File: src/rtl/mem_arbiter.sv
// mem_arbiter: arbitrates NUM_PORTS requesters onto one byte-wide RAM/IO bus, 1/2/4-byte little-endian transfers.
// Define MEM_ARBITER_RR_EN for round-robin arbitration; default build uses fixed priority (highest index wins).
module mem_arbiter #(
    parameter int NUM_PORTS = 2,
    parameter int ADDR_W    = 32,
    parameter int DATA_W    = 32
) (
    input  logic                        clk,
    input  logic                        rst,
    input  logic                        rdy,
    input  logic [2*NUM_PORTS-1:0]      re_i,
    input  logic [2*NUM_PORTS-1:0]      we_i,
    input  logic [NUM_PORTS-1:0]        rsign_i,
    input  logic [ADDR_W*NUM_PORTS-1:0] addr_i,
    input  logic [DATA_W*NUM_PORTS-1:0] wdata_i,
    output logic                        busy_o,
    output logic [NUM_PORTS-1:0]        grant_o,
    output logic [NUM_PORTS-1:0]        done_o,
    output logic [DATA_W-1:0]           data_o,
    input  logic [7:0]                  ram_data_i,
    output logic [7:0]                  ram_data_o,
    output logic [ADDR_W-1:0]           ram_addr_o,
    output logic                        ram_wr_o
);

    typedef enum logic [1:0] {
        IDLE,
        READ,
        WRITE
    } state_t;

    state_t              state;
    logic [1:0]          size;
    logic                sign;
    logic [2:0]          cnt;
    logic [DATA_W-1:0]   wbuf;
    logic [DATA_W-1:0]   rbuf;

    logic [2:0]          nbytes;
    logic [DATA_W-1:0]   rbuf_nxt;
    logic [7:0]          wbyte_nxt;

    logic                req_any;
    logic                take;
    logic [NUM_PORTS-1:0] win_oh;
    logic                win_wr;
    logic [1:0]          win_size;
    logic                win_sign;
    logic [ADDR_W-1:0]   win_addr;
    logic [DATA_W-1:0]   win_wdata;

`ifdef MEM_ARBITER_RR_EN
    localparam int PW = (NUM_PORTS > 1) ? $clog2(NUM_PORTS) : 1;
    logic [PW-1:0]       ptr;
    logic [PW-1:0]       win;
    int unsigned         best;
    int unsigned         dist;
`endif

    function automatic logic [31:0] extend(input logic [31:0] b, input logic [1:0] sz, input logic s);
        case (sz)
            2'b01:   extend = s ? {{24{b[7]}}, b[7:0]}   : {24'h0, b[7:0]};
            2'b10:   extend = s ? {{16{b[15]}}, b[15:0]} : {16'h0, b[15:0]};
            default: extend = b;
        endcase
    endfunction

    // Candidate selection: fixed priority keeps the last (highest) requester;
    // round-robin keeps the requester closest after the pointer.
    always_comb begin
        req_any   = 1'b0;
        take      = 1'b0;
        win_oh    = '0;
        win_wr    = 1'b0;
        win_size  = 2'b00;
        win_sign  = 1'b0;
        win_addr  = '0;
        win_wdata = '0;
`ifdef MEM_ARBITER_RR_EN
        win       = '0;
        best      = NUM_PORTS;
        dist      = 0;
`endif
        for (int unsigned i = 0; i < NUM_PORTS; i++) begin
            take = (re_i[2*i +: 2] != 2'b00) || (we_i[2*i +: 2] != 2'b00);
`ifdef MEM_ARBITER_RR_EN
            dist = (i + NUM_PORTS - 32'(ptr)) % NUM_PORTS;
            take = take && (dist < best);
            if (take) begin
                best = dist;
                win  = PW'(i);
            end
`endif
            if (take) begin
                req_any   = 1'b1;
                win_oh    = NUM_PORTS'(1) << i;
                win_wr    = (we_i[2*i +: 2] != 2'b00);
                win_size  = win_wr ? we_i[2*i +: 2] : re_i[2*i +: 2];
                win_sign  = rsign_i[i];
                win_addr  = addr_i[ADDR_W*i +: ADDR_W];
                win_wdata = wdata_i[DATA_W*i +: DATA_W];
            end
        end
    end

    always_comb begin
        case (size)
            2'b01:   nbytes = 3'd1;
            2'b10:   nbytes = 3'd2;
            default: nbytes = 3'd4;
        endcase
    end

    // Read byte k arrives two cycles after its address, i.e. while cnt == k+1.
    always_comb begin
        rbuf_nxt = rbuf;
        case (cnt)
            3'd1:    rbuf_nxt[7:0]   = ram_data_i;
            3'd2:    rbuf_nxt[15:8]  = ram_data_i;
            3'd3:    rbuf_nxt[23:16] = ram_data_i;
            3'd4:    rbuf_nxt[31:24] = ram_data_i;
            default: ;
        endcase
    end

    always_comb begin
        case (cnt)
            3'd0:    wbyte_nxt = wbuf[15:8];
            3'd1:    wbyte_nxt = wbuf[23:16];
            default: wbyte_nxt = wbuf[31:24];
        endcase
    end

    always_ff @(posedge clk) begin
        if (rst) begin
            state      <= IDLE;
            busy_o     <= 1'b0;
            grant_o    <= '0;
            done_o     <= '0;
            data_o     <= '0;
            ram_addr_o <= '0;
            ram_data_o <= '0;
            ram_wr_o   <= 1'b0;
            cnt        <= '0;
            size       <= '0;
            sign       <= 1'b0;
            wbuf       <= '0;
            rbuf       <= '0;
`ifdef MEM_ARBITER_RR_EN
            ptr        <= '0;
`endif
        end else if (rdy) begin
            case (state)
                IDLE: begin
                    done_o   <= '0;
                    ram_wr_o <= 1'b0;
                    cnt      <= '0;
                    if (req_any) begin
                        grant_o    <= win_oh;
                        busy_o     <= 1'b1;
                        size       <= win_size;
                        sign       <= win_sign;
                        wbuf       <= win_wdata;
                        rbuf       <= '0;
                        ram_addr_o <= win_addr;
                        if (win_wr) begin
                            state      <= WRITE;
                            ram_wr_o   <= 1'b1;
                            ram_data_o <= win_wdata[7:0];
                        end else begin
                            state <= READ;
                        end
`ifdef MEM_ARBITER_RR_EN
                        ptr <= (win == PW'(NUM_PORTS - 1)) ? '0 : win + PW'(1);
`endif
                    end else begin
                        grant_o <= '0;
                    end
                end
                READ: begin
                    rbuf <= rbuf_nxt;
                    if (cnt < nbytes - 3'd1)
                        ram_addr_o <= ram_addr_o + ADDR_W'(1);
                    if (cnt == nbytes) begin
                        state  <= IDLE;
                        busy_o <= 1'b0;
                        done_o <= grant_o;
                        data_o <= extend(rbuf_nxt, size, sign);
                    end else begin
                        cnt <= cnt + 3'd1;
                    end
                end
                WRITE: begin
                    if (cnt == nbytes - 3'd1) begin
                        state    <= IDLE;
                        busy_o   <= 1'b0;
                        done_o   <= grant_o;
                        ram_wr_o <= 1'b0;
                    end else begin
                        cnt        <= cnt + 3'd1;
                        ram_addr_o <= ram_addr_o + ADDR_W'(1);
                        ram_data_o <= wbyte_nxt;
                    end
                end
                default: state <= IDLE;
            endcase
        end
    end

endmodule

File: config.mk
export PLATFORM = ihp-sg13g2
export DESIGN_NAME = mem_arbiter
export DESIGN_NICKNAME = d
export VERILOG_FILES = /design/src/rtl/mem_arbiter.sv
export SDC_FILE = /design/constraint.sdc
export NUM_CORES = 1
export LEC_CHECK = 0
export ABC_AREA = 0
export BUFFER_PORTS_ARGS = -buffer_cell sg13g2_buf_1
export CAP_MARGIN = 5
export CELL_PAD_IN_SITES_DETAIL_PLACEMENT = 0
export CELL_PAD_IN_SITES_GLOBAL_PLACEMENT = 2
export CORE_MARGIN = 25
export CORE_UTILIZATION = 35
export DETAILED_ROUTE_END_ITERATION = 6
export PLACE_DENSITY_LB_ADDON = 0.25
export REMOVE_ABC_BUFFERS = 1
export SYNTH_ARGS = -nofsm -noshare
export SYNTH_HDL_FRONTEND = slang
export SYNTH_SLANG_ARGS = --single-unit
File: constraint.sdc
create_clock -name clk -period 3.95 [get_ports clk]
set_input_delay 0.79 -clock clk [delete_from_list [all_inputs] [get_ports clk]]
set_output_delay 0.79 -clock clk [all_outputs]
set_load 0.01 [all_outputs]
File: ihp-sg13g2_excerpts/config.mk
# Excerpt of ihp-sg13g2/config.mk
# The design's config.mk overrides what is set with ?=.
export DONT_USE_CELLS += \
sg13g2_lgcp_1 \
sg13g2_sighold \
sg13g2_slgcp_1 \
sg13g2_dfrbp_2
export CORE_MARGIN ?= 17.5
export PLACE_DENSITY ?= 0.65
export MIN_ROUTING_LAYER    ?= Metal2
export MAX_ROUTING_LAYER    ?= Metal5
File: ihp-sg13g2_excerpts/tech.lef
# Excerpt of ihp-sg13g2/lef/sg13g2_tech.lef
LAYER Metal2
  TYPE ROUTING ;
  DIRECTION VERTICAL ;
  PITCH 0.48 ;
  WIDTH 0.20 ;
END Metal2
LAYER Metal3
  TYPE ROUTING ;
  DIRECTION HORIZONTAL ;
  PITCH 0.42 ;
  WIDTH 0.20 ;
END Metal3
LAYER Metal4
  TYPE ROUTING ;
  DIRECTION VERTICAL ;
  PITCH 0.48 ;
  WIDTH 0.20 ;
END Metal4
LAYER Metal5
  TYPE ROUTING ;
  DIRECTION HORIZONTAL ;
  PITCH 0.42 ;
  WIDTH 0.20 ;
END Metal5
# Excerpt of ihp-sg13g2/lef/sg13g2_stdcell.lef
SITE CoreSite
  CLASS CORE ;
  SIZE 0.48 BY 3.78 ;
END CoreSite
File: ihp-sg13g2_excerpts/setRC.tcl
# Excerpt of ihp-sg13g2/setRC.tcl
# kohm/um and pF/um, for estimates until the routed wires are extracted.
set_layer_rc -layer Metal2 -resistance 2.53519E-03 -capacitance 1.69121E-04
set_layer_rc -layer Metal3 -resistance 1.54329E-03 -capacitance 1.82832E-04
set_layer_rc -layer Metal4 -resistance 6.31424E-04 -capacitance 1.66454E-04
set_layer_rc -layer Metal5 -resistance 6.84051E-04 -capacitance 8.57431E-05
set_wire_rc -signal -resistance 2.07259E-03 -capacitance 1.73072E-04
set_wire_rc -clock -resistance 2.48603E-03 -capacitance 1.44812E-04
File: ihp-sg13g2_excerpts/cells.lib
/* Parts of the Liberty data used for synthesis and timing (excerpt, values as in the source). It
   holds, for a selection of cell families, the type with the most total area after synthesis of the
   first run. Some cells of the worst setup path after layout of the first run are included. Some of
   that path's arcs have their delay table, with only the index points near the path's slews and
   loads. Further tables are examples, with their first few index points only. Other cells,
   attributes and tables are omitted. */
/* ihp-sg13g2/lib/sg13g2_stdcell_typ_1p20V_25C.lib */
library (sg13g2_stdcell_typ_1p20V_25C) {
  delay_model : table_lookup;
  capacitive_load_unit (1,pf);
  leakage_power_unit : "1pW";
  time_unit : "1ns";
  voltage_unit : "1V";
  input_threshold_pct_fall : 50;
  input_threshold_pct_rise : 50;
  nom_temperature : 25;
  nom_voltage : 1.2;
  output_threshold_pct_fall : 50;
  output_threshold_pct_rise : 50;
  slew_lower_threshold_pct_fall : 20;
  slew_lower_threshold_pct_rise : 20;
  slew_upper_threshold_pct_fall : 80;
  slew_upper_threshold_pct_rise : 80;
  operating_conditions (sg13g2_stdcell_typ_1p20V_25C) {
    process : 1;
    temperature : 25;
    voltage : 1.2;
  }
  power_lut_template (POWER_7x7ds1) {
    variable_1 : input_transition_time;
    variable_2 : total_output_net_capacitance;
  }
  lu_table_template (TIMING_DELAY_7x7ds1) {
    variable_1 : input_net_transition;
    variable_2 : total_output_net_capacitance;
  }
  power_lut_template (passive_POWER_7x1ds1) {
    variable_1 : input_transition_time;
  }
  cell (sg13g2_a21oi_1) {
    area : 9.072;
    pin (Y) {
      direction : "output";
      function : "!((A1*A2)+B1)";
      max_capacitance : 0.3;
      timing () {
        related_pin : "A1";
        timing_sense : negative_unate;
        timing_type : combinational;
        cell_fall (TIMING_DELAY_7x7ds1) {
          index_1 ("0.0966, 0.174, 0.3294");
          index_2 ("0.001, 0.0234");
          values ( \
            "0.0686326, 0.176287", \
            "0.0868663, 0.213236", \
            "0.112125, 0.271752" \
          );
        }
      }
    }
    pin (A1) {
      direction : "input";
      capacitance : 0.00301392;
    }
    pin (A2) {
      direction : "input";
      capacitance : 0.00304949;
    }
    pin (B1) {
      direction : "input";
      capacitance : 0.00287829;
    }
  }
  cell (sg13g2_a221oi_1) {
    area : 14.5152;
    cell_leakage_power : 157.856;
    pin (Y) {
      direction : "output";
      function : "!((A1*A2)+(B1*B2)+C1)";
      max_capacitance : 0.3;
    }
    pin (A1) {
      direction : "input";
      capacitance : 0.00296655;
    }
    pin (A2) {
      direction : "input";
      capacitance : 0.00300247;
    }
    pin (B1) {
      direction : "input";
      capacitance : 0.00292453;
    }
    pin (B2) {
      direction : "input";
      capacitance : 0.00302059;
    }
    pin (C1) {
      direction : "input";
      capacitance : 0.0028559;
    }
  }
  cell (sg13g2_buf_1) {
    area : 7.2576;
    pin (X) {
      direction : "output";
      function : "A";
      max_capacitance : 0.3;
      timing () {
        related_pin : "A";
        timing_sense : positive_unate;
        timing_type : combinational;
        cell_rise (TIMING_DELAY_7x7ds1) {
          index_1 ("0.0186, 0.0966, 0.174, 0.3294, 0.6408, 1.263");
          index_2 ("0.001, 0.0234, 0.039, 0.0648, 0.108");
          values ( \
            "0.0497009, 0.115315, 0.158891, 0.230819, 0.350969", \
            "0.0829743, 0.149228, 0.192875, 0.26469, 0.385024", \
            "0.103788, 0.170779, 0.214343, 0.286279, 0.406452", \
            "0.132908, 0.202704, 0.246186, 0.317797, 0.437829", \
            "0.172056, 0.249008, 0.292117, 0.363637, 0.483223", \
            "0.224761, 0.315172, 0.358203, 0.429152, 0.5489" \
          );
        }
      }
    }
    pin (A) {
      direction : "input";
      capacitance : 0.00226339;
    }
  }
  cell (sg13g2_dfrbpq_1) {
    area : 48.9888;
    cell_leakage_power : 510.516;
    pin (Q) {
      direction : "output";
      function : "IQ";
      max_capacitance : 0.3;
    }
    pin (CLK) {
      direction : "input";
      capacitance : 0.00276968;
      internal_power () {
        rise_power (passive_POWER_7x1ds1) {
          index_1 ("0.0186, 0.0966, 0.174");
          values ( \
            "0.0110468, 0.0106605, 0.0106869" \
          );
        }
      }
    }
    pin (D) {
      direction : "input";
      capacitance : 0.00141962;
    }
    pin (RESET_B) {
      direction : "input";
      capacitance : 0.00508666;
    }
    ff (IQ,IQN) {
      clear : "RESET_B'";
      clocked_on : "CLK";
      next_state : "D";
    }
  }
  cell (sg13g2_mux2_1) {
    area : 18.144;
    cell_leakage_power : 246.339;
    pin (X) {
      direction : "output";
      function : "(!S*A0)+(S*A1)";
      max_capacitance : 0.3;
      internal_power () {
        related_pin : "S";
        rise_power (POWER_7x7ds1) {
          index_1 ("0.0186, 0.0966, 0.174");
          index_2 ("0.001, 0.0234, 0.039");
          values ( \
            "0.00907677, 0.00945737, 0.00948487", \
            "0.00898543, 0.00934673, 0.00940513", \
            "0.00895423, 0.00924473, 0.00930633" \
          );
        }
      }
    }
    pin (A0) {
      direction : "input";
      capacitance : 0.00278055;
    }
    pin (A1) {
      direction : "input";
      capacitance : 0.00288461;
    }
    pin (S) {
      direction : "input";
      capacitance : 0.00505031;
    }
  }
  cell (sg13g2_nor4_1) {
    area : 10.8864;
    pin (Y) {
      direction : "output";
      function : "!(A+B+C+D)";
      max_capacitance : 0.3;
      timing () {
        related_pin : "A";
        timing_sense : negative_unate;
        timing_type : combinational;
        cell_fall (TIMING_DELAY_7x7ds1) {
          index_1 ("0.0186, 0.0966");
          index_2 ("0.001, 0.0234, 0.039");
          values ( \
            "0.0294734, 0.0841917, 0.119816", \
            "0.0639679, 0.132061, 0.169319" \
          );
        }
      }
    }
    pin (A) {
      direction : "input";
      capacitance : 0.00298675;
    }
    pin (B) {
      direction : "input";
      capacitance : 0.003003;
    }
    pin (C) {
      direction : "input";
      capacitance : 0.00297233;
    }
    pin (D) {
      direction : "input";
      capacitance : 0.00283259;
    }
  }
  cell (sg13g2_o21ai_1) {
    area : 9.072;
    pin (Y) {
      direction : "output";
      function : "!((A1+A2)*B1)";
      max_capacitance : 0.3;
      timing () {
        related_pin : "A1";
        timing_sense : negative_unate;
        timing_type : combinational;
        cell_fall (TIMING_DELAY_7x7ds1) {
          index_1 ("0.0186, 0.0966");
          index_2 ("0.001, 0.0234");
          values ( \
            "0.0463427, 0.141384", \
            "0.0732122, 0.176555" \
          );
        }
      }
    }
    pin (A1) {
      direction : "input";
      capacitance : 0.00337155;
    }
    pin (A2) {
      direction : "input";
      capacitance : 0.0033406;
    }
    pin (B1) {
      direction : "input";
      capacitance : 0.00320963;
    }
  }
}
After elaboration in Yosys (flattened, before gate mapping) --
Index checks and enable logic that the tools add are counted.
Storage, ports and cells: input port bits 149, register bits after elaboration 150
Cells by class: magnitude comparators 1, add/sub/neg operators 3, reductions and logical operators 22, equality and inequality tests 17, multiplexer cells 54
Operator list (count):
- 32-bit two-way mux | 10
- 32-bit one-hot mux with 2 select lines | 2
- 32-bit one-hot mux with 3 select lines | 1
- 8-bit two-way mux | 7
- 32-bit by 1-bit adder with 32-bit output (second input constant) | 1
- 8-bit one-hot mux with 2 select lines | 2
- 2-bit two-way mux | 12
- 5-bit AND reduction | 3
- 2-bit != test (second input constant) | 7
- 1-bit two-way mux | 12
- 2-bit one-hot mux with 3 select lines | 2
- 3-bit AND reduction | 4
- 4-bit AND reduction | 3
- 2-bit nonzero test | 6
- 3-bit one-hot mux with 3 select lines | 1
- 3-bit by 2-bit equality test with 1-bit output (second input constant) | 2
- 3-bit equality test | 2
- 3-bit two-way mux | 2
- 3-bit one-hot mux with 2 select lines | 1
- 2-bit by 1-bit equality test with 1-bit output (second input constant) | 2
- 2-bit equality test (second input constant) | 2
- 3-bit by 1-bit adder with 3-bit output (second input constant) | 1
- 3-bit by 1-bit equality test with 1-bit output (second input constant) | 1
- 3-bit equality test (second input constant) | 1
- other kinds (9) | 10

Depth between registers and ports, before layout --
Gate-level depths: netlist of the first run.
word-level depth 7, gate-level depth with buffers 11, depth with buffers taken out 6

Least setup slack after synthesis of the first run --
No wires, ideal clock.
path kind input-to-reg, start point in we_i[2], end point reg ram_addr_o[9], setup time 0.138 ns, stages on the path 8, path slack 2.149 ns, arrival time 1.663 ns, path through or4_1 buf_2 nor2_2 buf_2 buf_2 a22oi_1 a21o_1 a221oi_1
On the way: word-level cells in the longest chain between the ends 5
RTL lines:
- start: declaration | line 12 | input logic [2*NUM_PORTS-1:0] we_i,
- 2-bit nonzero test (*) | line 85 | take = (re_i[2*i +: 2] != 2'b00) || (we_i[2*i +: 2] != 2'b00);
- 1-bit logical OR (*) | line 85
- 1-bit two-way mux / 32-bit two-way mux (equally long branches) | line 94 | if (take) begin
- 2-bit != test (no source line) / 32-bit two-way mux (equally long branches)
- 5-bit AND reduction (no source line) / 32-bit one-hot mux with 3 select lines (equally long branches)
- end signal: assignment | line 165 | ram_addr_o <= win_addr;
- end signal: assignment | line 183 | ram_addr_o <= ram_addr_o + ADDR_W'(1);
- end signal: assignment | line 201 | ram_addr_o <= ram_addr_o + ADDR_W'(1);
- end: declaration | line 22 | output logic [ADDR_W-1:0] ram_addr_o,
Mark *: on every way between the ends. The rest lies on a longest branch, timed or not. The select of a mux whose other input is x is not followed. A chain may end at the register's enable or synchronous reset.

Worst setup path in the final report of the first run --
start point in we_i[2], end point reg ram_addr_o[22]
The elaborated chain is that of the path after synthesis.

The excerpt's cells in the synthesized netlist of the first run --
Cells by type:
- dfrbpq_1 | count 142, area of all instances 6956.4 um2
- mux2_1 | count 48, area of all instances 870.9 um2
- a221oi_1 | count 56, area of all instances 812.9 um2
- o21ai_1 | count 83, area of all instances 753.0 um2
- a21oi_1 | count 79, area of all instances 716.7 um2
- buf_1 | count 54, area of all instances 391.9 um2
- nor4_1 | count 9, area of all instances 98.0 um2
- other types (34) | count 542, area of all instances 5184.6 um2
- all cells | count 1013, area of all instances 15784.3 um2

Slew, load and delay along the final worst setup path of the first run --
Loads are pin plus wire capacitance. Wire resistance can move a delay away from a plain table lookup.
Start of the path: path kind input-to-reg, arrival at the input port 0.7900 ns
Arcs:
- buf_1 | arc A -> X, transitions rise -> rise, wire delay to the input 0.0000 ns, input transition 0.0001 ns, load 0.0188 pF, cell delay 0.0936 ns
- nor4_1 | arc A -> Y, transitions rise -> fall, wire delay to the input 0.0002 ns, input transition 0.0835 ns, load 0.0027 pF, cell delay 0.0632 ns
- buf_1 | arc A -> X, transitions fall -> fall, wire delay to the input 0.0000 ns, input transition 0.0411 ns, load 0.0418 pF, cell delay 0.1580 ns
- nand2_2 | arc A -> Y, transitions fall -> rise, wire delay to the input 0.0008 ns, input transition 0.1341 ns, load 0.0231 pF, cell delay 0.0924 ns
- o21ai_1 | arc A1 -> Y, transitions rise -> fall, wire delay to the input 0.0006 ns, input transition 0.0756 ns, load 0.0101 pF, cell delay 0.1068 ns
- nor3_1 | arc B -> Y, transitions fall -> rise, wire delay to the input 0.0001 ns, input transition 0.0792 ns, load 0.0433 pF, cell delay 0.4660 ns
- buf_1 | arc A -> X, transitions rise -> rise, wire delay to the input 0.0010 ns, input transition 0.5572 ns, load 0.0422 pF, cell delay 0.2882 ns
- buf_1 | arc A -> X, transitions rise -> rise, wire delay to the input 0.0005 ns, input transition 0.1790 ns, load 0.0444 pF, cell delay 0.2300 ns
- a21oi_1 | arc A1 -> Y, transitions rise -> fall, wire delay to the input 0.0007 ns, input transition 0.1861 ns, load 0.0046 pF, cell delay 0.1097 ns
- nor3_1 | arc B -> Y, transitions fall -> rise, wire delay to the input 0.0000 ns, input transition 0.0740 ns, load 0.0036 pF, cell delay 0.1129 ns
At the end point: arrival time 2.5149 ns, data required time 4.1862 ns, path slack 1.6713 ns

==> results.py, run 1 <==
metrics = {
    "run_status": {
        "status": "finished with violations",
        "failed_checks": "max-fanout violations",
    },
    "cells_and_area": {
        "fillers": 2802,
        "drive_gt1_share_pct": 4.832,
        "antenna_cells": 0,
        "area_growth_pct": 23.03,
        "final_nets": 1565,
    },
    "worst_hold_path": {
        "holdPathStages": 2,
        "hp-start": "data_o[5]",
        "hold_class": "flip-flop to flip-flop",
        "holdPathEnd": "data_o[5]",
    },
    "setup_path": {
        "path_max_fanout": 8,
        "reg2reg_to": "ram_addr_o[22]",
        "r2r_start": "size[0]",
        "r2r_slack_ns": 1.78,
        "crit_required_ns": 4.19,
        "end_kind": "flip-flop",
        "r2r_cells": 8,
        "worstSetupPathType": "input port to flip-flop",
        "cp-start-kind": "input port",
        "worstPathArrival_ns": 2.51,
    },
    "grt": {
        "grt_pass1_vias": 8747,
        "antenna_found_initial": 0,
        "grt_overflow": 0,
        "grt_pass1_wl_mm": 62.11,
        "grt_usage_pct": 7.830,
        "grt_max_degree": 17,
    },
    "clock_network": {
        "cts_setup_buffers": 0,
        "numCtsBuffers": 49,
        "holdBufCountCts": 0,
        "post_cts_resize_count": 0,
        "h-tree-depth": 5,
        "cts.sinks": 142,
        "clk_latency_ns": 0.37,
        "cts.root.buffer_cell": "buf_8",
        "cts_tree": "built",
        "clk_path_buf_depth": 3,
        "clk_pin_slew_worst_paths_ns": 0.03,
    },
    "logic_synthesis": {
        "syn_avg_cell_area_um2": 15.58,
        "synth_area_leaders": "dfrbpq_1, mux2_1, a221oi_1, a22oi_1, o21ai_1",
        "synth-seq-area-share_pct": 44.07,
        "postSynthCellCount": 1013,
        "synth.top_cell.area_share_pct": 44.07,
        "synth_cell_types": 41,
        "synth_seq_cells": 142,
        "syn_area_um2": 15790,
        "ys_warn_count": 1,
        "yosysTopAreaCell": "dfrbpq_1",
    },
    "sta": {
        "fin_ws_ns": 1.671,
        "worst_pin_slew_ns": 0.6294,
        "drv_fanout": 1,
        "finalCriticalPeriod_ns": 2.279,
        "grt_setup_unrepaired": "false",
        "setup_tns_ns": 0,
        "max-slew-margin-rel_pct": 74.90,
        "report.final.slew_viol_count": 0,
        "max_freq_ghz": 0.4388,
        "final.period_utilization_pct": 57.69,
        "hold_violations": 0,
        "setup_viol": 0,
        "finalClockSkew_ns": 0.004753,
    },
    "routing": {
        "viasPerCell": 5.679,
        "route.metal3.wl_mm": 20.26,
        "first_iter_violations": 433,
        "drcViolationCount": 0,
        "drtPass1Iterations": 4,
        "wl_metal2_mm": 20.19,
        "drt_wl_total_mm": 40.83,
        "dr_wl_metal4_um": 339,
        "ant_nets": 0,
        "routedWlPerCell_um": 28.59,
        "num_vias": 8109,
    },
    "floorplan": {
        "start_util_pct": 35.87,
        "nWellTaps": 0,
        "coreArea_um2": 44010,
        "row_count": 55,
        "die_y_um": 262.4,
        "dieArea_um2": 68840,
        "die_w_um": 262.4,
        "io_pins": 227,
    },
    "placed_design": {
        "pre_cts_ws_ns": 1.277,
        "dp_hpwl_mm": 32.69,
        "gp_congestion": 0.5745,
        "portBuffers": 226,
    },
    "pwr": {
        "irDropWorstVdd_mv": 2.974,
        "power.leakage_uw": 1.603,
        "pwr_density_cell_nw_per_um2": 219.8,
        "power_uw": 4269,
    },
    "job": {
        "drv_cap": 0,
    },
}
## cells in the final DEF, fill, tap and decap left out, types with 2 or more instances in the layout
cell,netlist,layout
buf_1,54,323
dfrbpq_1,142,142
tiehi,1,142
nor2_1,102,102
o21ai_1,83,83
a21oi_1,79,79
inv_1,64,78
a22oi_1,74,74
nand2_1,61,61
a221oi_1,56,56
mux2_1,48,48
nand2b_1,40,40
nor3_1,35,35
buf_8,18,33
buf_16,2,16
nand3_1,13,13
nand4_1,12,12
and3_1,11,11
and2_1,10,10
nor4_1,9,9
nand3b_1,9,9
a21o_1,8,8
nor2b_1,7,7
or2_1,5,5
nor2_2,4,4
nor3_2,4,4
and4_1,4,4
nand2_2,3,3
nor2b_2,3,3
or3_1,3,3
xnor2_1,2,2
or4_1,2,2
nor4_2,2,2
## worst max-delay path by stage
stage             from              to  slack (ns)  cells past startpoint
4_1_cts        we_i[2]  ram_addr_o[22]        1.67                     10
5_1_grt        we_i[3]   ram_addr_o[9]        1.46                     10
3_3_place_gp   we_i[3]   ram_addr_o[9]        1.35                     10
3_5_place_dp   we_i[3]   ram_addr_o[9]        1.28                     10
6_report       we_i[2]  ram_addr_o[22]        1.67                     10
2_1_floorplan  we_i[2]         rbuf[0]        0.63                      6
## Yosys cell counts, drive strengths merged
| master | count |
|---|---|
| nand2b | 40 |
| nor2b | 10 |
| buf | 111 |
| dlygate4sd2 | 1 |
| nor2 | 106 |
| and2 | 10 |
| inv | 65 |
| or3 | 4 |
| a21o | 8 |
| and3 | 11 |
| dfrbpq | 142 |
| xor2 | 1 |
| nand4 | 12 |
| tiehi | 1 |
| or2 | 6 |
| a21oi | 80 |
| nand3b | 9 |
| nand3 | 13 |
| mux2 | 48 |
| or4 | 2 |
| nor3 | 39 |
| xnor2 | 2 |
| a22oi | 74 |
| nor4 | 11 |
| a221oi | 56 |
| and4 | 4 |
| nand2 | 64 |
| o21ai | 83 |
## sequential cells by signal, summed over array words and instances, names as in the netlist
signal and count:
size 2, wbuf 24, data_o 32, done_o 2
grant_o 2, cnt 3, ram_wr_o 1, ram_addr_o 32
state 2, sign 1, busy_o 1, ram_data_o 8
rbuf 32
## worst max-delay path, cell delays in order
cell     delay, ns
buf_1         0.09
nor4_1        0.06
buf_1         0.16
nand2_2       0.09
o21ai_1       0.11
nor3_1        0.47
buf_1         0.29
buf_1         0.23
a21oi_1       0.11
nor3_1        0.11
## report_power, final
group          switching (uW)  internal, uW
sequential               45.3          2050
clock                     536          1210
combinational             266           164
## per-stage QoR
step / cells / cell area, um^2 / utilization [%] / hold WS (ns)
after floorplan: 1042 / 15500 / - / 0.2738
after global placement: 1365 / 17840 / 40.54 / 0.2805
after detailed placement: 1365 / 17840 / 40.54 / 0.2832
after CTS: 1428 / 19420 / 44.14 / 0.2903
after global routing: 1428 / 19420 / 44.14 / 0.3082
final: 1428 / 19420 / 44.14 / 0.2879
## area by class of cell
type	instances	area [um^2]	share of cell area (%)
clock inverters	14	76.20	0.3923
multi-input cells	693	7156	36.84
flip-flops and latches	142	6956	35.81
repair buffers	323	2344	12.07
inverters	65	355.6	1.831
tie cells	142	1031	5.306
clock buffers	49	1504	7.744
## per-layer routing
layer   global-route usage (%)  vias up  part of all wire [%]
Metal3                   14.00       62                    50
Metal2                   17.63     3672                    49
Metal4                       0        2                  0.83
Metal1                       -     4373                     -
Metal5                       0        -                  0.12
## cells by family (layout without fill, tap and decap cells)
group	after synthesis	after routing	synth area share, %
AND/OR/NAND/NOR	341	341	19.24
AO/OA/AOI/OAI	301	301	20.28
buffers and inverters	177	451	10.56
flip-flops	142	142	44.07
multiplexers	48	48	5.518
XOR/XNOR	3	3	0.2759
other	1	142	0.04598
Power figures use the tool's default switching activity.
==> run 2: changes to the inputs <==
- ABC_AREA: 0 -> 1
- CORE_UTILIZATION: 35 -> 33
- clock period: 3.95 -> 2.33 ns (I/O delays scaled with it)
==> results.py, run 2 <==
metrics = {
    "placed_design": {
        "dpl-instance-area_um2": 17490,
        "gp_congestion": 0.5646,
        "dp_hpwl_mm": 30.79,
        "pre_cts_ws_ns": -0.04767,
        "dp_cells": 1441,
        "portBuffers": 226,
    },
    "logic_synthesis": {
        "ys_top_cells_by_count": "a21oi_1, nand2_1, dfrbpq_1, o21ai_1, inv_1",
        "synth_seq_cells": 142,
        "synth.most_common_cell": "a21oi_1",
        "synth.top_cell.area_share_pct": 48.33,
        "synth-seq-area-share_pct": 48.33,
        "synth_area_leaders": "dfrbpq_1, a21oi_1, o21ai_1, nand2_1, a22oi_1",
        "synth-main-ff-cell": "dfrbpq_1",
        "synth_cell_types": 29,
        "syn_area_um2": 14400,
        "syn_avg_cell_area_um2": 14.09,
        "postSynthCellCount": 1022,
        "yosysTopAreaCell": "dfrbpq_1",
        "ys_warn_count": 1,
    },
    "pwr": {
        "irDropWorstVdd_mv": 7.213,
        "switching_share_pct": 20.49,
        "p_int_uw": 5906,
        "combPwrFrac_pct": 11.2,
        "pwr_density_cell_nw_per_um2": 384.4,
        "pwr-share-seq_pct": 49.1,
        "power.leakage_uw": 1.516,
        "power_uw": 7430,
        "pwr-share-clk_pct": 39.7,
        "p_switching_uw": 1522,
    },
    "sta": {
        "setup_viol": 2,
        "final.period_utilization_pct": 105.3,
        "worst_pin_slew_ns": 0.4496,
        "max_freq_ghz": 0.4074,
        "grt_setup_unrepaired": "true",
        "drv_fanout": 1,
        "max-slew-margin-rel_pct": 82.07,
        "fin_ws_ns": -0.1246,
        "finalClockSkew_ns": 0.005950,
        "finalCriticalPeriod_ns": 2.455,
        "hold_violations": 0,
        "report.final.slew_viol_count": 0,
    },
    "routing": {
        "drtPass1Iterations": 4,
        "first_iter_violations": 389,
        "routedWlPerCell_um": 25.01,
        "viasPerCell": 5.329,
        "drcViolationCount": 0,
        "ant_nets": 0,
        "num_vias": 8180,
        "drt_wl_total_mm": 38.40,
    },
    "clock_network": {
        "cts.root.buffer_cell": "buf_8",
        "cts.sinks": 142,
        "cts_tree": "built",
        "clk_latency_ns": 0.37,
        "clk_pin_slew_worst_paths_ns": 0.03,
        "h-tree-depth": 5,
        "clk_path_buf_depth": 3,
        "numCtsBuffers": 49,
    },
    "cells_and_area": {
        "utilization_pct": 45.46,
        "layout_common_cells": "buf_1, a21oi_1, nand2_1",
        "layout_commonest_cell": "buf_1",
        "largestRegisters": "data_o (32), ram_addr_o (32), rbuf (32)",
        "drive_gt1_share_pct": 5.016,
        "instances_no_fill": 1535,
        "area_growth_pct": 34.27,
        "final_nets": 1672,
        "fin_area_um2": 19330,
        "antenna_cells": 0,
    },
    "setup_path": {
        "end_kind": "flip-flop",
        "cp_slowest_stage_delay_ns": 0.20,
        "crit_top_cell": "buf_1",
        "worstSetupPathType": "flip-flop to flip-flop",
        "worstPathArrival_ns": 2.70,
        "crit_required_ns": 2.57,
        "path_max_fanout": 4,
        "cp-start-kind": "flip-flop",
        "critPathSlowestCell": "dfrbpq_2",
    },
    "run_status": {
        "status": "finished with violations",
        "failed_checks": "max-fanout violations, negative setup slack",
    },
    "grt": {
        "grt_max_degree": 17,
        "grt_pass1_wl_mm": 57.72,
        "antenna_found_initial": 0,
        "grt_usage_pct": 7.518,
        "grt_overflow": 0,
        "grt_pass1_vias": 8556,
    },
    "floorplan": {
        "start_util_pct": 33.86,
        "die_w_um": 258.9,
        "row_count": 54,
        "die_y_um": 258.9,
        "nWellTaps": 0,
        "coreArea_um2": 42520,
        "dieArea_um2": 67020,
        "io_pins": 227,
    },
    "job": {
        "drv_cap": 0,
    },
    "worst_hold_path": {
        "hold_class": "flip-flop to flip-flop",
    },
}
-- run 2: cell types whose count changed after synthesis, moves of 10 or more --
cell / previous run / this run
a21oi_1: 79 / 175
a221oi_1: 56 / 8
and3_1: 11 / 1
buf_1: 54 / 79
buf_2: 27 / 3
buf_8: 18 / 0
inv_1: 64 / 89
mux2_1: 48 / 1
nand2_1: 61 / 172
nand2b_1: 40 / 12
nand3_1: 13 / 28
nor2_1: 102 / 57
nor3_1: 35 / 6
o21ai_1: 83 / 138
-- run 2: critical path, delay by kind of cell, from the launching register on --
family | cells | cell delay [ns]
DFF | 1 | 0.20
and+or+nand+nor | 4 | 0.26
buffers and inverters | 25 | 1.72
AOI/OAI and AO/OA | 2 | 0.14
-- run 2: metal layers --
layer | track usage [%] | up-vias | wire (um)
Metal1 | - | 4482 | -
Metal2 | 18.14 | 3619 | 20380
Metal3 | 12.49 | 79 | 17610
Metal4 | 0 | 0 | 406
Metal5 | 0 | - | 0
-- run 2: area by class of cell --
type | count | area [um^2]
Clock buffer | 49 | 1504
Clock inverter | 14 | 76.20
Fill cell | 2728 | 23190
Inverter | 89 | 484.4
Multi-Input combinational cell | 707 | 6359
Sequential cell | 142 | 6962
Tie cell | 142 | 1031
Timing Repair Buffer | 392 | 2914
-- run 2: repair_timing --
item	CTS	global route
setup endpoints to repair	3	10
hold buffers	0	0
endpoints found under the hold margin	0	0
pin swaps	1	1
gates resized for setup	2	9
setup buffers	5	28
-- run 2: worst paths after layout --
| path | startpoint | end | slack (ns) | cells after the start |
|---|---|---|---|---|
| max reg2reg | ram_addr_o[1] | ram_addr_o[3] | -0.12 | 31 |
| min | data_o[10] | data_o[10] | 0.28 | 2 |
| min reg2reg | data_o[10] | data_o[10] | 0.28 | 2 |
| max | ram_addr_o[1] | ram_addr_o[3] | -0.12 | 31 |
-- run 2: cells by family after synthesis --
family	synth area share, %
AO/OA/AOI/OAI	26.20
flip-flops	48.33
other	0.05042
multiplexers	0.1260
buffers and inverters	7.638
AND/OR/NAND/NOR	16.45
XOR/XNOR	1.210
-- run 2: power by group through the flow --
stage	registers, uW	clock network (uW)	logic, uW
floorplan	3670	0	443
global placement	3670	0	826
detailed placement	3670	0	829
CTS	3650	3000	833
global route	3660	3140	953
finish	3650	2950	833
-- run 2: per-stage QoR --
step	hold slack, ns	setup TNS (ns)
finish	0.2806	-0.2143
global route	0.2918	-1.555
CTS	0.2868	0
detailed placement	0.2789	-0.05350
global placement	0.2752	0
floorplan	0.2721	-76.27
==> run 3: changes to the inputs <==
- CTS_CLUSTER_DIAMETER: not set -> 60
- SLEW_MARGIN: not set -> 5
- clock period: 2.33 -> 2.55 ns (I/O delays scaled with it)
==> results.py, run 3 (synthesized netlist as in run 2, its figures left out) <==
metrics = {
    "floorplan": {
        "row_count": 54,
        "start_util_pct": 33.86,
        "io_pins": 227,
        "nWellTaps": 0,
        "coreArea_um2": 42520,
        "die_w_um": 258.9,
        "dieArea_um2": 67020,
        "die_y_um": 258.9,
    },
    "setup_path": {
        "r2r_cells": 17,
        "r2r_slack_ns": -0.04,
        "crit_required_ns": 2.80,
        "path_cells": "nand2_2 -> nor3_2 -> nand4_1 -> nor3_2 -> nand4_1 -> nor3_2 -> nand4_1 -> nor3_2 -> nand4_1 -> nor3_2 -> nand4_1 -> nor3_2 -> buf_2 -> buf_1 -> xor2_1 -> o21ai_1 -> a21oi_1",
        "crit_family": "simple AND/OR/NAND/NOR gates",
        "end_kind": "flip-flop",
        "cp-start-kind": "flip-flop",
        "critPathSlowestCell": "nand4_1",
        "crit_buf_inv": 2,
        "worstSetupPathType": "flip-flop to flip-flop",
        "cp_slowest_stage_delay_ns": 0.21,
        "path_max_fanout": 4,
        "reg2reg_to": "ram_addr_o[29]",
        "crit_top_cell": "nor3_2",
        "worstPathArrival_ns": 2.83,
        "r2r_start": "ram_addr_o[0]",
    },
    "sta": {
        "final.period_utilization_pct": 101.4,
        "max-slew-margin-rel_pct": 80.32,
        "worst_pin_slew_ns": 0.4934,
        "setup_viol": 2,
        "drv_fanout": 1,
        "finalCriticalPeriod_ns": 2.587,
        "report.final.slew_viol_count": 0,
        "grt_setup_unrepaired": "true",
        "fin_ws_ns": -0.03695,
        "finalClockSkew_ns": 0.01477,
        "hold_violations": 0,
        "max_freq_ghz": 0.3866,
    },
    "routing": {
        "ant_nets": 0,
        "num_vias": 7962,
        "drcViolationCount": 0,
        "drt_wl_total_mm": 37.92,
        "drtPass1Iterations": 4,
        "viasPerCell": 5.294,
        "first_iter_violations": 367,
        "routedWlPerCell_um": 25.21,
    },
    "worst_hold_path": {
        "hp-start": "data_o[14]",
        "holdPathStages": 2,
        "hold_class": "flip-flop to flip-flop",
        "holdPathEnd": "data_o[14]",
    },
    "clock_network": {
        "cts.root.buffer_cell": "buf_8",
        "cts_tree": "built",
        "holdBufCountCts": 0,
        "clk_pin_slew_worst_paths_ns": 0.03,
        "numCtsBuffers": 49,
        "clk_latency_ns": 0.38,
        "cts.sinks": 142,
        "clk_path_buf_depth": 3,
        "h-tree-depth": 5,
    },
    "cells_and_area": {
        "drive_gt1_share_pct": 5.253,
        "layout_commonest_cell": "buf_1",
        "final_nets": 1641,
        "area_growth_pct": 32.54,
        "largestRegisters": "data_o (32), ram_addr_o (32), rbuf (32)",
        "instances_no_fill": 1504,
        "antenna_cells": 0,
        "layout_common_cells": "buf_1, a21oi_1, nand2_1",
    },
    "pwr": {
        "irDropWorstVdd_mv": 7.958,
        "pwr_density_cell_nw_per_um2": 354.3,
        "power.leakage_uw": 1.536,
        "power_uw": 6760,
    },
    "placed_design": {
        "dp_cells": 1424,
        "dp_hpwl_mm": 30.64,
        "gp_congestion": 0.5701,
        "portBuffers": 226,
    },
    "grt": {
        "grt_max_degree": 17,
        "grt_pass1_vias": 8516,
        "grt_overflow": 0,
        "grt_pass1_wl_mm": 57.10,
        "grt_usage_pct": 7.462,
        "antenna_found_initial": 0,
    },
    "job": {
        "drv_cap": 0,
    },
    "run_status": {
        "status": "finished with violations",
        "failed_checks": "max-fanout violations, negative setup slack",
    },
}
[run 3: cell types whose count changed in the layout (fill, tap and decap cells not counted), sizes merged]
| cell | previous run | this run |
|---|---|---|
| buf | 441 | 410 |
[run 3: repair_timing]
action,in CTS,in global routing
setup buffers,5,14
endpoints found under the setup margin,4,7
pin swaps,1,11
resized for setup,0,7
[run 3: per-stage QoR]
step	util (%)	instance area [um^2]	worst slack, ns	hold WS (ns)	TNS, ns
after floorplan	-	14810	-1.131	0.2721	-60.55
after global placement	40.83	17360	-0.06154	0.2744	-0.1265
after detailed placement	40.83	17360	-0.1667	0.2785	-0.4874
after CTS	44.63	18980	0.009313	0.2855	0
after global routing	44.88	19080	-0.2628	0.2950	-1.288
final	44.88	19080	-0.03695	0.2797	-0.05275
[run 3: layout make-up]
class | instances | area, um^2
Clock buffer | 49 | 1504
Clock inverter | 14 | 76.20
Fill cell | 2698 | 23440
Inverter | 89 | 484.4
Multi-Input combinational cell | 707 | 6340
Sequential cell | 142 | 6962
Tie cell | 142 | 1031
Timing Repair Buffer | 361 | 2685
[run 3: worst max path at each step]
stage	startpoint	end	slack [ns]	cells past startpoint
after detailed placement	ram_addr_o[0]	ram_addr_o[31]	-0.17	16
after global placement	ram_addr_o[1]	ram_addr_o[31]	-0.06	16
after global routing	ram_addr_o[0]	ram_addr_o[30]	-0.26	18
final	ram_addr_o[0]	ram_addr_o[29]	-0.04	17
after floorplan	state[1]	sign	-1.13	6
after CTS	ram_addr_o[0]	ram_addr_o[31]	0.009	17
[run 3: metal layers]
layer | part of all wire, % | track usage (%) | routed length, um
Metal2 | 53 | 17.74 | 20150
Metal3 | 46 | 12.61 | 17580
Metal4 | 0.50 | 0 | 191
Metal5 | 0.013 | 0 | 5
[run 3: power breakdown]
part	total, uW	internal (uW)	switching [uW]
clock	2690	1880	816
combinational	738	258	480
sequential	3330	3250	82.9
[run 3: worst register-to-register path: cells and delay by family (launching register included)]
kind,cells,stage delay [ns]
buf+inv,2,0.18
simple gates,12,1.84
flops,1,0.20
xor+xnor,1,0.10
compound gates,2,0.14
